`src/rtl/search_result_collector_if.sv`:
```
// search_result_collector_if
//   Bundles the search-side signals between the segment engine / TCAM top
//   (master) and the search result collector (slave).
//
//   Handshake: there is no backpressure. i_seg_valid qualifies i_seg_data
//   on every clock edge on which it is high, and the collector accepts it.
//   i_search_start and i_search_complete are single-cycle pulses.
//   o_result_valid is a single-cycle strobe; the result fields hold until
//   the next strobe and read 0 after a new search start.
//
//   Signals (master drives i_*, slave drives o_* and dbg_state):
//     i_search_start, i_search_key, i_seg_valid, i_seg_data,
//     i_search_complete, o_busy, o_result_valid, o_match, o_match_id,
//     o_match_priority, o_hit_count, o_overflow, dbg_state (FSM state),
//     o_stat_searches / o_stat_hits when COLLECTOR_STATS_EN is defined.
interface search_result_collector_if #(
    parameter int DATA_BITS = 10,
    parameter int IDWID     = 2,
    parameter int MASKWID   = 5,
    parameter int CNTWID    = 3
);
    localparam int KWID    = DATA_BITS;
    localparam int PRIOWID = IDWID;
    localparam int SEGWID  = 2 + IDWID + MASKWID + KWID + PRIOWID;

    logic                i_search_start;
    logic [KWID-1:0]     i_search_key;
    logic                i_seg_valid;
    logic [SEGWID-1:0]   i_seg_data;
    logic                i_search_complete;
    logic                o_busy;
    logic                o_result_valid;
    logic                o_match;
    logic [IDWID-1:0]    o_match_id;
    logic [PRIOWID-1:0]  o_match_priority;
    logic [CNTWID-1:0]   o_hit_count;
    logic                o_overflow;
    logic [1:0]          dbg_state;
`ifdef COLLECTOR_STATS_EN
    logic [15:0]         o_stat_searches;
    logic [15:0]         o_stat_hits;
`endif

    modport master (
        output i_search_start, i_search_key, i_seg_valid, i_seg_data,
               i_search_complete,
        input  o_busy, o_result_valid, o_match, o_match_id,
               o_match_priority, o_hit_count, o_overflow, dbg_state
`ifdef COLLECTOR_STATS_EN
        , input o_stat_searches, o_stat_hits
`endif
    );

    modport slave (
        input  i_search_start, i_search_key, i_seg_valid, i_seg_data,
               i_search_complete,
        output o_busy, o_result_valid, o_match, o_match_id,
               o_match_priority, o_hit_count, o_overflow, dbg_state
`ifdef COLLECTOR_STATS_EN
        , output o_stat_searches, o_stat_hits
`endif
    );
endinterface

```
`src/rtl/search_result_collector.sv`:
```
// search_result_collector
//   Captures segment words read back during a search, compares each stored
//   key against the search key under its per-fragment mask, keeps the
//   highest-priority live hit (earliest beat wins ties) and presents one
//   result two cycles after the engine signals search completion.
//
//   Ports: clk, reset (async, active-high), bus (search_result_collector_if
//   slave modport; see the interface header for the signal list).
//   Optional feature macro: COLLECTOR_STATS_EN adds 16-bit wrapping
//   o_stat_searches / o_stat_hits counters.
//
//   Pipeline: stage 1 registers the beat fields and its compare result,
//   stage 2 folds that into the best-hit registers.
module search_result_collector #(
    parameter int DATA_BITS = 10,
    parameter int FRAGMENTS = 5,
    parameter int IDWID     = 2,
    parameter int MASKWID   = 5,
    parameter int CNTWID    = 3
) (
    input logic                   clk,
    input logic                   reset,
    search_result_collector_if.slave bus
);
    localparam int KWID     = DATA_BITS;
    localparam int FRAG_WID = DATA_BITS / FRAGMENTS;
    localparam int PRIOWID  = IDWID;
    localparam int SEGWID   = 2 + IDWID + MASKWID + KWID + PRIOWID;

    typedef enum logic [1:0] {IDLE, COLLECT, DRAIN, DONE} state_t;
    state_t state, state_next;

    // Segment fields, MSB to LSB: status, ID, MASK, KEY, PRIORITY.
    logic [1:0]         seg_status;
    logic [IDWID-1:0]   seg_id;
    logic [MASKWID-1:0] seg_mask;
    logic [KWID-1:0]    seg_key;
    logic [PRIOWID-1:0] seg_prio;
    assign seg_prio   = bus.i_seg_data[PRIOWID-1:0];
    assign seg_key    = bus.i_seg_data[PRIOWID +: KWID];
    assign seg_mask   = bus.i_seg_data[PRIOWID+KWID +: MASKWID];
    assign seg_id     = bus.i_seg_data[PRIOWID+KWID+MASKWID +: IDWID];
    assign seg_status = bus.i_seg_data[SEGWID-1 -: 2];

    logic [KWID-1:0] key_q;
    logic            frag_eq, seg_hit, accept;

    always_comb begin
        frag_eq = 1'b1;
        for (int i = 0; i < FRAGMENTS; i++) begin
            if (!seg_mask[i] &&
                seg_key[i*FRAG_WID +: FRAG_WID] != key_q[i*FRAG_WID +: FRAG_WID])
                frag_eq = 1'b0;
        end
    end
    assign seg_hit = (seg_status == 2'b10) && frag_eq;

    // A start pulse in COLLECT aborts, so a beat arriving with it is dropped.
    assign accept = (state == COLLECT) && bus.i_seg_valid && !bus.i_search_start;

    always_comb begin
        state_next = state;
        case (state)
            IDLE:    if (bus.i_search_start) state_next = COLLECT;
            COLLECT: if (bus.i_search_start) state_next = COLLECT;
                     else if (bus.i_search_complete) state_next = DRAIN;
            DRAIN:   state_next = bus.i_search_start ? COLLECT : DONE;
            DONE:    state_next = bus.i_search_start ? COLLECT : IDLE;
            default: state_next = IDLE;
        endcase
    end

    always_ff @(posedge clk or posedge reset) begin
        if (reset) state <= IDLE;
        else       state <= state_next;
    end

    // Stage 1 and stage 2 registers.
    logic               s1_valid, s1_hit;
    logic [IDWID-1:0]   s1_id;
    logic [PRIOWID-1:0] s1_prio;
    logic               best_valid, best_valid_next;
    logic [IDWID-1:0]   best_id, best_id_next;
    logic [PRIOWID-1:0] best_prio, best_prio_next;
    logic [CNTWID-1:0]  hit_cnt, hit_cnt_next, beat_cnt;
    logic               overflow;
    logic               res_match;
    logic [IDWID-1:0]   res_id;
    logic [PRIOWID-1:0] res_prio;
    logic [CNTWID-1:0]  res_hits;

    // Strictly-greater replaces, so equal priorities keep the earlier beat.
    always_comb begin
        best_valid_next = best_valid;
        best_id_next    = best_id;
        best_prio_next  = best_prio;
        hit_cnt_next    = hit_cnt;
        if (s1_valid && s1_hit) begin
            if (hit_cnt != {CNTWID{1'b1}}) hit_cnt_next = hit_cnt + 1'b1;
            if (!best_valid || s1_prio > best_prio) begin
                best_valid_next = 1'b1;
                best_id_next    = s1_id;
                best_prio_next  = s1_prio;
            end
        end
    end

    always_ff @(posedge clk or posedge reset) begin
        if (reset) begin
            key_q <= '0; s1_valid <= 1'b0; s1_hit <= 1'b0; s1_id <= '0; s1_prio <= '0;
            best_valid <= 1'b0; best_id <= '0; best_prio <= '0;
            hit_cnt <= '0; beat_cnt <= '0; overflow <= 1'b0;
            res_match <= 1'b0; res_id <= '0; res_prio <= '0; res_hits <= '0;
        end else if (bus.i_search_start) begin
            key_q <= bus.i_search_key; s1_valid <= 1'b0; s1_hit <= 1'b0;
            s1_id <= '0; s1_prio <= '0;
            best_valid <= 1'b0; best_id <= '0; best_prio <= '0;
            hit_cnt <= '0; beat_cnt <= '0; overflow <= 1'b0;
            res_match <= 1'b0; res_id <= '0; res_prio <= '0; res_hits <= '0;
        end else begin
            s1_valid <= accept;
            if (accept) begin
                s1_hit  <= seg_hit;
                s1_id   <= seg_id;
                s1_prio <= seg_prio;
                if (beat_cnt != {CNTWID{1'b1}}) beat_cnt <= beat_cnt + 1'b1;
                if (beat_cnt >= CNTWID'(FRAGMENTS)) overflow <= 1'b1;
            end
            best_valid <= best_valid_next;
            best_id    <= best_id_next;
            best_prio  <= best_prio_next;
            hit_cnt    <= hit_cnt_next;
            // DRAIN is the last stage-2 update; capture its outcome for DONE.
            if (state == DRAIN) begin
                res_match <= best_valid_next;
                res_id    <= best_id_next;
                res_prio  <= best_prio_next;
                res_hits  <= hit_cnt_next;
            end
        end
    end

    assign bus.o_busy           = (state != IDLE);
    assign bus.o_result_valid   = (state == DONE);
    assign bus.o_match          = res_match;
    assign bus.o_match_id       = res_id;
    assign bus.o_match_priority = res_prio;
    assign bus.o_hit_count      = res_hits;
    assign bus.o_overflow       = overflow;
    assign bus.dbg_state        = state;

`ifdef COLLECTOR_STATS_EN
    logic [15:0] stat_searches, stat_hits;
    always_ff @(posedge clk or posedge reset) begin
        if (reset) begin
            stat_searches <= '0;
            stat_hits     <= '0;
        end else if (state == DONE) begin
            stat_searches <= stat_searches + 16'd1;
            if (res_match) stat_hits <= stat_hits + 16'd1;
        end
    end
    assign bus.o_stat_searches = stat_searches;
    assign bus.o_stat_hits     = stat_hits;
`else
    // Statistics counters are not built in this configuration.
`endif
endmodule

```
`src/flat_wrapper.sv`:
```
// flat-port wrapper written by rule: the top's interface ports become plain ports
module search_result_collector_flat 
#(
    parameter int DATA_BITS = 10,
    parameter int FRAGMENTS = 5,
    parameter int IDWID     = 2,
    parameter int MASKWID   = 5,
    parameter int CNTWID    = 3
)
  (clk, reset, bus_i_search_start, bus_i_search_key, bus_i_seg_valid, bus_i_seg_data, bus_i_search_complete, bus_o_busy, bus_o_result_valid, bus_o_match, bus_o_match_id, bus_o_match_priority, bus_o_hit_count, bus_o_overflow, bus_dbg_state);
  search_result_collector_if #(.DATA_BITS(DATA_BITS), .IDWID(IDWID), .MASKWID(MASKWID), .CNTWID(CNTWID)) bus_i ();
  input logic clk;
  input logic reset;
  input wire logic [$bits(bus_i.i_search_start)-1:0] bus_i_search_start;
  input wire logic [$bits(bus_i.i_search_key)-1:0] bus_i_search_key;
  input wire logic [$bits(bus_i.i_seg_valid)-1:0] bus_i_seg_valid;
  input wire logic [$bits(bus_i.i_seg_data)-1:0] bus_i_seg_data;
  input wire logic [$bits(bus_i.i_search_complete)-1:0] bus_i_search_complete;
  output wire logic [$bits(bus_i.o_busy)-1:0] bus_o_busy;
  output wire logic [$bits(bus_i.o_result_valid)-1:0] bus_o_result_valid;
  output wire logic [$bits(bus_i.o_match)-1:0] bus_o_match;
  output wire logic [$bits(bus_i.o_match_id)-1:0] bus_o_match_id;
  output wire logic [$bits(bus_i.o_match_priority)-1:0] bus_o_match_priority;
  output wire logic [$bits(bus_i.o_hit_count)-1:0] bus_o_hit_count;
  output wire logic [$bits(bus_i.o_overflow)-1:0] bus_o_overflow;
  output wire logic [$bits(bus_i.dbg_state)-1:0] bus_dbg_state;
  assign bus_i.i_search_start = bus_i_search_start;
  assign bus_i.i_search_key = bus_i_search_key;
  assign bus_i.i_seg_valid = bus_i_seg_valid;
  assign bus_i.i_seg_data = bus_i_seg_data;
  assign bus_i.i_search_complete = bus_i_search_complete;
  assign bus_o_busy = bus_i.o_busy;
  assign bus_o_result_valid = bus_i.o_result_valid;
  assign bus_o_match = bus_i.o_match;
  assign bus_o_match_id = bus_i.o_match_id;
  assign bus_o_match_priority = bus_i.o_match_priority;
  assign bus_o_hit_count = bus_i.o_hit_count;
  assign bus_o_overflow = bus_i.o_overflow;
  assign bus_dbg_state = bus_i.dbg_state;
  search_result_collector #(.DATA_BITS(DATA_BITS), .FRAGMENTS(FRAGMENTS), .IDWID(IDWID), .MASKWID(MASKWID), .CNTWID(CNTWID)) u_core (.clk(clk), .reset(reset), .bus(bus_i));
endmodule
```
`config.mk`:
```
export PLATFORM = asap7
export DESIGN_NAME = search_result_collector_flat
export DESIGN_NICKNAME = d
export VERILOG_FILES = /design/src/rtl/search_result_collector_if.sv /design/src/rtl/search_result_collector.sv /design/src/flat_wrapper.sv
export SDC_FILE = /design/constraint.sdc
export NUM_CORES = 1
export LEC_CHECK = 0
export CAP_MARGIN = 20
export CORE_MARGIN = 0.5
export CORE_UTILIZATION = 50
export CORNER = TC
export CTS_CLUSTER_SIZE = 24
export DETAILED_ROUTE_END_ITERATION = 16
export DONT_BUFFER_PORTS = 1
export PLACE_DENSITY_LB_ADDON = 0.25
export SKIP_LAST_GASP = 1
export SYNTH_ARGS = -nofsm -noshare
export SYNTH_HDL_FRONTEND = slang
export SYNTH_SLANG_ARGS = --single-unit
```
`constraint.sdc`:
```
# times in ps, capacitances in fF
create_clock -name clk -period 690 [get_ports clk]
set_clock_uncertainty 15 [all_clocks]
set_input_delay 138 -clock clk [delete_from_list [all_inputs] [get_ports clk]]
set_output_delay 138 -clock clk [all_outputs]
set_load 0.5 [all_outputs]
```
==> results of run 1 <==
## layout by cell type (no fill, tap or decap), drive strengths merged, types with 3 or more instances in the layout
cell	n
TIEHI	38
AND3	4
AND4	3
NAND2	17
OA211	7
AND5	3
AO221	3
DFFASRHQN	38
OR3	4
NOR2	10
AO21	21
BUF	9
OA21	20
INV	30
XOR2	10
## power breakdown
group | switching [mW] | leakage [nW] | internal, mW
registers | 0.00289 | 5.98 | 0.0470
clock network | 0.0222 | 1.03 | 0.0201
logic | 0.00937 | 13.0 | 0.00928
## through the flow
step                instance area (um2)  setup slack [ps]  hold WS (ps)
CTS                               31.83             363.8         40.09
finish                            31.83             365.6         39.92
floorplan                         29.83             365.4         38.97
detailed placement                30.98             349.4         42.30
global route                      31.83             359.2         41.39
global placement                  30.98             351.9         41.42
## logic make-up (layout without fill, tap and decap cells)
| logic type | after synthesis | after routing |
|---|---|---|
| AND/OR/NAND/NOR | 46 | 46 |
| buffers and inverters | 36 | 39 |
| flip-flops | 38 | 38 |
| XOR/XNOR | 10 | 10 |
| AO/OA/AOI/OAI | 57 | 57 |
| other | 1 | 38 |
## registers in the layout, indices dropped and copies added (netlist names), 2 cells and up
signal / flops
u_core.beat_cnt: 3
u_core.best_id: 2
u_core.best_prio: 2
u_core.bus.dbg_state: 2
u_core.bus.o_hit_count: 3
u_core.bus.o_match_id: 2
u_core.bus.o_match_priority: 2
u_core.hit_cnt: 3
u_core.key_q: 10
u_core.s1_id: 2
u_core.s1_prio: 2
## worst max path at each step
stage                                          end  cells after the start
final                             bus_dbg_state[0]                      1
after global routing              bus_dbg_state[0]                      1
after CTS                         bus_dbg_state[0]                      1
after detailed placement  u_core.bus.o_match_id[0]                      4
after global placement    u_core.bus.o_match_id[0]                      4
after floorplan                      u_core.s1_hit                      6
## Yosys cell counts (all sizes together)
cell	instances
AND2	2
AND3	4
AND4	3
AND5	3
AO21	21
AO22	1
AO221	3
AOI21	1
AOI211	1
BUF	7
DFFASRHQN	38
INV	29
NAND2	17
NOR2	10
OA21	20
OA211	7
OAI21	1
OAI22	2
OR2	2
OR3	4
OR4	1
TIEHI	1
XOR2	10
## per-layer routing
metal  up-vias  routed length, um  part of all wire (%)
M1         665                  -                     -
M5           0                 20                   4.4
M4          30                 57                    13
M3         130                216                    48
M7           -                  0                     0
M2         948                160                    35
M6           0                  0                     0
## final cells by class
type	count	area, um2	area share [%]
well taps	54	1.575	4.947
clock inverters	1	0.07290	0.2290
multi-input cells	113	11.75	36.92
flip-flops and latches	38	14.41	45.26
clock buffers	7	0.7727	2.428
repair buffers	2	0.1750	0.5497
inverters	29	1.414	4.443
tie cells	38	1.662	5.222
==> metrics.txt, run 1 <==
RSZ-0062 raised after global routing=no; pwr dens=about 3500 nW/um2; crit path buf inv count=1; Pwr Total=between 0.1 and 0.15 mW; via count=between 1.5k and 2k; Starting Density=around half; TritonCTS Buffers=5; share of post-route cells with drive strength above 1=around a quarter; Rows=27; compound-gate portion of the synthesized area=between 20% and 30%; fin. max-slew vios=0; hold_buf cts=0; Vias per Instance=about 6.3; Detailed Routing Iterations Pass 1=2; Global Route Usage Sum=between 8 and 9%; Layout Cells excl Fill=roughly 280; setup_tns=0 ps; # setup viols final=0; CP Cell Sequence=INVx1; GR Overflow Total=0; fillers=314; worst r2r path cells=5; placed cells=~270; Reg clk slew, reported paths=35 ps; XOR/XNOR share of the synthesized area=5.685%; cell taking the most area after synthesis=DFFASRHQNx1; Die Area=between 70 and 80 um2; grt peak-use layer=M2; worst hold endpoint=u_core.bus.o_overflow; adder-cell share of the synthesized area=0%; Syn-to-layout area delta=12.82%; Syn. warnings=1; CP Max Fanout=6; Routed WL=roughly 450 um; CTS root buffer=BUFx2; Yosys top cell area share=about half; DP HPWL=~340 um; crit share post-route=47.01%; Top delay family on crit path=flip-flops; final core utilization=about three fifths; status=finished, final reports clean; clock latency on the worst-skew pair=about 54 ps; M4 usage=3.766%; CTS tree=done; DIE WIDTH=approximately 8.5 um; Distinct cells, synth=28; Synth area leaders=DFFASRHQNx1, OA21x2, AO21x1, XOR2x2, NAND2x1; Critical R2R Capture=u_core.s1_hit; FMAX=between 3 and 4 GHz; maximum VDD drop=just under 0.0007 V; DR DRC count=0; hold crit path type=reg2reg; Final Hold Vio Count=0; Top Ports=49; Mapped Cells=~190; ANT nets after route=0; 1st-iter DRT viols=22; simple logic cell fraction of the synthesized area=about 15%; GR Layer Usage M2=approximately a fifth; Max stage delay on crit path=slightly below 90 ps; number of setup buffers added after CTS=0; PostCTS Resize Cnt=0; CTS H-tree lvls=2; CP arrival=about 170 ps; worst-margin pin slew=111.6 ps; crit path from=u_core.bus.dbg_state[0]; Tmin final=about 320 ps; synthesized area=about 28 um2; vias in the first global route=around 1.7k; core area=around 54 um2; Mapped Avg Cell Area=approximately 0.15 um2; Die H=about 8.5 um; Final GP Congestion=between 0.5 and 0.6; register-to-register path setup slack=about 400 ps; wire per inst=1.610 um; worst path required time=537 ps; Critical R2R Launch=u_core.bus.dbg_state[1]; largest net degree at the start of global routing=39; number of port buffers=0; endpoint class of the critical path=primary output; hold path depth=1; post-synthesis sequential area ratio=51.06%; FF+latch count, synth=38; leakage=20.06 nW; hold_sp=u_core.bus.o_overflow; slowest CP cell=DFFASRHQNx1; first-pass GRT wire length=752 um; number of nets in the layout=263; MaxCap Viol Count=0; n_diodes=0; Slew Limit Headroom=65.11%; M3 usage=between 10% and 20%; Bufs on Longest Clock Path=2; clock sinks=38; nature of the critical path startpoint=flip-flop; largest family of logic cells by synthesized area=compound AO/OA/AOI/OAI gates; critical path class=reg2out
(Power assumes the default switching activity.)
==> inputs of run 2 (changes only) <==
Clock period 690 ps to 310 ps, I/O delays scaled along.
==> run 2 against run 1 <==
Net effect: die area unchanged; first-iteration DRC count up 77%; design area increased by 4.0%; flip-flop and latch count did not move; register-to-register slack worse by 350 ps; total power is 120% higher; worst hold slack got worse by 35 ps; non-clock buffer count increased by 17; via count increased by 4.1%; count of clock-buffer cells in the layout is 1 higher; wire length grew 2.6%; critical path depth increased by 4; largest cell class unchanged.
==> metrics.txt, run 2 (same netlist as run 1, synthesis figures left out) <==
CTS H-tree lvls=2 (unchanged); CTS tree=done; 1st-iter DRT viols=39 (+77%); pwr dens=7484 nW/um2 (+110%); Bufs on Longest Clock Path=2 (unchanged); via count=1,846 (+4.1%); commonest non-fill, non-tap cells in the layout=DFFASRHQNx1, TIEHIx1, INVx1, BUFx2; maximum VDD drop=0.002102 V (+200%); PostCTS Resize Cnt=0 (unchanged); clock sinks=38 (unchanged); Logic pwr share=18.7% (+1.9 points); n_diodes=0 (unchanged); Reg clk slew, reported paths=35 ps (about the same); CP arrival=294 ps (+122 ps); endpoint class of the critical path=flip-flop; FMAX=about 3.7 GHz; Largest Register=u_core.key_q; crit path from=u_core.bus.dbg_state[1]; part of the power in registers=44.8% (-0.2 points); number of nets in the layout=280 (+6.5%); worst slack, placed=46.17 ps (-303.2 ps); P_int=0.1723 mW (+130%); Layout Cells excl Fill=299 (+6.0%); TritonCTS Buffers=5 (unchanged); worst-margin pin slew=115.6 ps (+3.927 ps); Top Ports=49 (unchanged); critical path class=reg2reg; placed cells=275 (+0.36%); Tmin final=268.2 ps; DIE WIDTH=8.511 um (unchanged); hold crit path type=in2reg; share of post-route cells with drive strength above 1=28.98% (+5.3 points); CP Max Fanout=9 (+3); wire per inst=1.559 um (-3.2%); CP endpoint=u_core.s1_hit; ANT nets after route=0 (unchanged); largest net degree at the start of global routing=39 (unchanged); final worst setup slack=41.83 ps (-323.8 ps); fin. max-slew vios=0 (unchanged); Detailed Routing Iterations Pass 1=4 (+2); Rows=27 (unchanged); Net Switching=0.07548 mW (+120%); Critical R2R Capture=u_core.s1_hit; Global Route Usage Sum=9.053% (+0.52 points); crit share post-route=between 80 and 90%; register-to-register path setup slack=42 ps (-351 ps); Final Hold Vio Count=0 (unchanged); status=finished, final reports clean; worst path required time=336 ps (-201 ps); Final GP Congestion=0.5409 (-1.5%); nature of the critical path startpoint=flip-flop; Die H=8.511 um (unchanged); max reg flops=10 (unchanged); core area=54.33 um2 (unchanged); Syn-to-layout area delta=17.37%; DR DRC count=0 (unchanged); first-pass GRT wire length=780 um (+3.7%); number of port buffers=0 (unchanged); worst r2r path cells=5 (unchanged); Starting Density=51.93% (unchanged); DP HPWL=337 um (-1.3%); CTS root buffer=BUFx2; Die Area=72.44 um2 (unchanged); setup_tns=0 ps (unchanged); Vias per Instance=6.174 (-1.8%); RSZ-0062 raised after global routing=no; GR Overflow Total=0 (unchanged); MaxCap Viol Count=0 (unchanged); Net Sw Frac=30.46% (-0.61 points); Critical R2R Launch=u_core.bus.dbg_state[1]; clock latency on the worst-skew pair=52 ps (-2 ps); Routed WL=466 um (+2.6%); vias in the first global route=1,822 (+8.6%); final core utilization=60.95% (+2.4 points); # setup viols final=0 (unchanged); clock share of power=36.5% (-1.6 points); Slew Limit Headroom=63.88% (-1.2 points); leakage=21.33 nW (+6.4%); Pwr Total=0.2478 mW (+120%)
-- run 2: cell types whose count changed in the layout (fill, tap and decap cells not counted) --
cell | before | now
BUFx8 | 0 | 1
BUFx2 | 5 | 22
INVx3 | 1 | 0
BUFx10 | 2 | 1
BUFx6f | 0 | 1
-- run 2: metrics by stage --
stage	hold slack [ps]	cell area [um2]
final	4.470	33.11
after detailed placement	41.76	31.13
after global placement	41.42	31.13
after floorplan	38.97	29.83
after CTS	1.265	33.04
after global routing	1.975	33.11
-- run 2: layout make-up --
| cell class | instances | area, um2 |
|---|---|---|
| repair buffers | 19 | 1.487 |
| tie cells | 38 | 1.662 |
| well taps | 54 | 1.575 |
| multi-input cells | 113 | 11.75 |
| fillers | 293 | 21.21 |
| inverters | 29 | 1.414 |
| flip-flops and latches | 38 | 14.41 |
| clock buffers | 8 | 0.8165 |
-- run 2: what timing repair did --
item	4_1_cts	5_1_grt
setup buffers	0	0
hold buffers	15	1
hold endpoints to repair	22	1
-- run 2: power groups by stage --
stage	registers, mW	logic, mW	clock network [mW]
finish	0.111	0.0464	0.0905
global placement	0.114	0.0417	0
CTS	0.111	0.0462	0.0908
detailed placement	0.114	0.0421	0
floorplan	0.114	0.0406	0
global route	0.111	0.0492	0.0935
-- run 2: how the worst min path moves through the flow --
stage / to / slack [ps] / cells past startpoint / startpoint
final: u_core.bus.o_match_priority[0] / 4 / 2 / bus_i_search_start
after global routing: u_core.bus.o_match_priority[0] / 2 / 2 / bus_i_search_start
after CTS: u_core.bus.dbg_state[0] / 1 / 1 / bus_i_search_start
after detailed placement: u_core.bus.o_overflow / 42 / 1 / u_core.bus.o_overflow
after global placement: u_core.bus.o_overflow / 41 / 1 / u_core.bus.o_overflow
after floorplan: u_core.bus.o_overflow / 39 / 1 / u_core.bus.o_overflow
-- run 2: worst max-delay path, cell delays in order (launching register included) --
cell and delay (ps):
DFFASRHQNx1 89, INVx4 16, OR4x1 59, INVx8 17, AND5x1 41, AO21x2 18
-- run 2: layer usage --
layer | routed length [um] | vias to the layer above | global-route usage, %
M3 | 235 | 123 | 19.00
M6 | 0 | 0 | 0
M4 | 57 | 27 | 4.423
M5 | 12 | 0 | 2.559
M2 | 160 | 997 | 18.18
M7 | 0 | - | 0
M1 | - | 699 | -
==> inputs of run 3 (changes only) <==
Settings changed: CAP_MARGIN 20 to 15, CTS_BUF_LIST set to BUFx16f_ASAP7_75t_R.
==> run 3 against run 2 <==
Net effect: largest power group is now the clock network; flip-flop and latch count unchanged; sequential share of layout area up 0.29 points; combinational power decreased by 9.1%; sequential power hardly changed; cell count down 5.4%.
==> metrics.txt, run 3 (same netlist as run 1, synthesis figures left out) <==
status=finished, final reports clean; number of setup buffers added after CTS=0 (unchanged); design area=32.89 um2 (-0.66%); Top delay family on crit path=simple AND/OR/NAND/NOR gates; Largest Register=u_core.key_q; Bufs on Longest Clock Path=2 (unchanged); Critical R2R Launch=u_core.bus.dbg_state[1]; # setup viols final=0 (unchanged); worst r2r path cells=5 (unchanged); DIE WIDTH=8.511 um (unchanged); clock sinks=38 (unchanged); CP endpoint=u_core.s1_hit; crit path buf inv count=2 (unchanged); Slew Limit Headroom=63.50% (-0.38 points); slowest CP cell=DFFASRHQNx1; Starting Density=51.93% (unchanged); crit path from=u_core.bus.dbg_state[1]; M3 WL=224 um (-4.7%); register-to-register path setup slack=43 ps (about the same); CP Max Fanout=9 (unchanged); final core utilization=60.55% (-0.40 points); Tmin final=266.8 ps (-1.367 ps); nature of the critical path startpoint=flip-flop; CTS tree=done; Detailed Routing Iterations Pass 1=4 (unchanged); ANT nets after route=0 (unchanged); core area=54.33 um2 (unchanged); GR Overflow Total=0 (unchanged); Critical R2R Capture=u_core.s1_hit; DP HPWL=337 um (unchanged); Area after DPL=31.13 um2 (unchanged); n_diodes=0 (unchanged); via count=1,769 (-4.2%); clock latency on the worst-skew pair=40 ps (-13 ps); leakage=21.97 nW (+3.0%); Routed WL=462 um (-0.86%); crit share post-route=86.06% (-0.44 points); share of post-route cells with drive strength above 1=23.58% (-5.4 points); PostCTS Resize Cnt=0 (unchanged); Vias per Instance=6.251 (+1.2%); hold_buf cts=0 (-15); Crit path depth=5 (unchanged); MaxCap Viol Count=0 (unchanged); number of port buffers=0 (unchanged); wire per inst=1.633 um (+4.7%); fillers=283 (-3.4%); Top Ports=49 (unchanged); Reg clk slew, reported paths=10 ps (-25 ps); Global Route Usage Sum=9.009% (-0.044 points); pwr dens=9928 nW/um2 (+33%); max reg flops=10 (unchanged); Rows=27 (unchanged); DR DRC count=0 (unchanged); CTS root buffer=BUFx16f; hold crit path type=in2reg; M4 wire length=52 um (-8.8%); Syn-to-layout area delta=16.59%; maximum VDD drop=0.003246 V (+54%); CTS H-tree lvls=2 (unchanged); CP Cell Sequence=INVx4, OR4x1, INVx8, AND5x1, AO21x2; FMAX=3.748 GHz (+0.51%); Final GP Congestion=0.5409 (unchanged); first-pass GRT wire length=770 um (-1.3%); number of nets in the layout=264 (-5.7%); worst-margin pin slew=116.8 ps (+1.230 ps); 1st-iter DRT viols=31 (-21%); Final Hold Vio Count=0 (unchanged); commonest non-fill, non-tap cells in the layout=DFFASRHQNx1, TIEHIx1, INVx1, OA21x2, AO21x1; RSZ-0062 raised after global routing=no; fin. max-slew vios=0 (unchanged); setup_tns=0 ps (unchanged); worst path required time=318 ps (-18 ps); Max stage delay on crit path=82 ps (-7 ps); CP arrival=275 ps (-19 ps); M2 WL=160 um (unchanged); WHS=3.064 ps (-1.407 ps); Die Area=72.44 um2 (unchanged); critical path class=reg2reg; endpoint class of the critical path=flip-flop; Die H=8.511 um (unchanged); vias in the first global route=1,770 (-2.9%); largest net degree at the start of global routing=39 (unchanged); TritonCTS Buffers=5 (unchanged); Top Metal Used=M5
run 3: cell types whose count changed in the layout (fill, tap and decap cells not counted):
cell | before | now
BUFx8 | 1 | 0
BUFx16f | 0 | 5
INVx2 | 0 | 2
INVx1 | 27 | 28
BUFx10 | 1 | 0
BUFx2 | 22 | 0
run 3: power by group:
group          switching (mW)  leakage [nW]  internal, mW
logic                  0.0211          13.3        0.0211
registers             0.00614          5.98         0.107
clock network          0.0583          2.69         0.113
run 3: area by class of cell:
class	instances	area, um2	area share [%]
clock inverters	3	0.1604	0.4876
well taps	54	1.575	4.787
flip-flops and latches	38	14.41	43.79
tie cells	38	1.662	5.053
inverters	29	1.414	4.300
clock buffers	5	1.604	4.876
multi-input cells	113	11.75	35.73
repair buffers	3	0.3208	0.9752
run 3: worst min-delay path by stage:
stage / start / slack (ps) / end / depth (start not counted)
2_1_floorplan: u_core.bus.o_overflow / 39 / u_core.bus.o_overflow / 1
3_3_place_gp: u_core.bus.o_overflow / 41 / u_core.bus.o_overflow / 1
3_5_place_dp: u_core.bus.o_overflow / 42 / u_core.bus.o_overflow / 1
4_1_cts: bus_i_search_start / 3 / u_core.best_valid / 1
5_1_grt: bus_i_search_start / 3 / u_core.best_valid / 1
6_report: bus_i_search_start / 3 / u_core.beat_cnt[2] / 1
run 3: per-stage QoR:
stage / total power, mW / std cells / setup slack, ps
floorplan: 0.1544 / 225 / 54.04
global placement: 0.1560 / 275 / 49.77
detailed placement: 0.1565 / 275 / 46.17
CTS: 0.3286 / 283 / 44.33
global route: 0.3348 / 283 / 38.65
finish: 0.3265 / 283 / 43.20
run 3: worst reg2reg max path, stage by stage, from the launching register on:
cell	delay [ps]
DFFASRHQNx1	82
INVx4	17
OR4x1	59
INVx8	18
AND5x1	42
AO21x2	18
run 3: layer usage:
metal,vias up,global-route usage [%]
M3,108,17.99
M4,30,4.782
M5,0,3.808
M1,667,-
M6,0,0
M2,964,17.72
M7,-,0
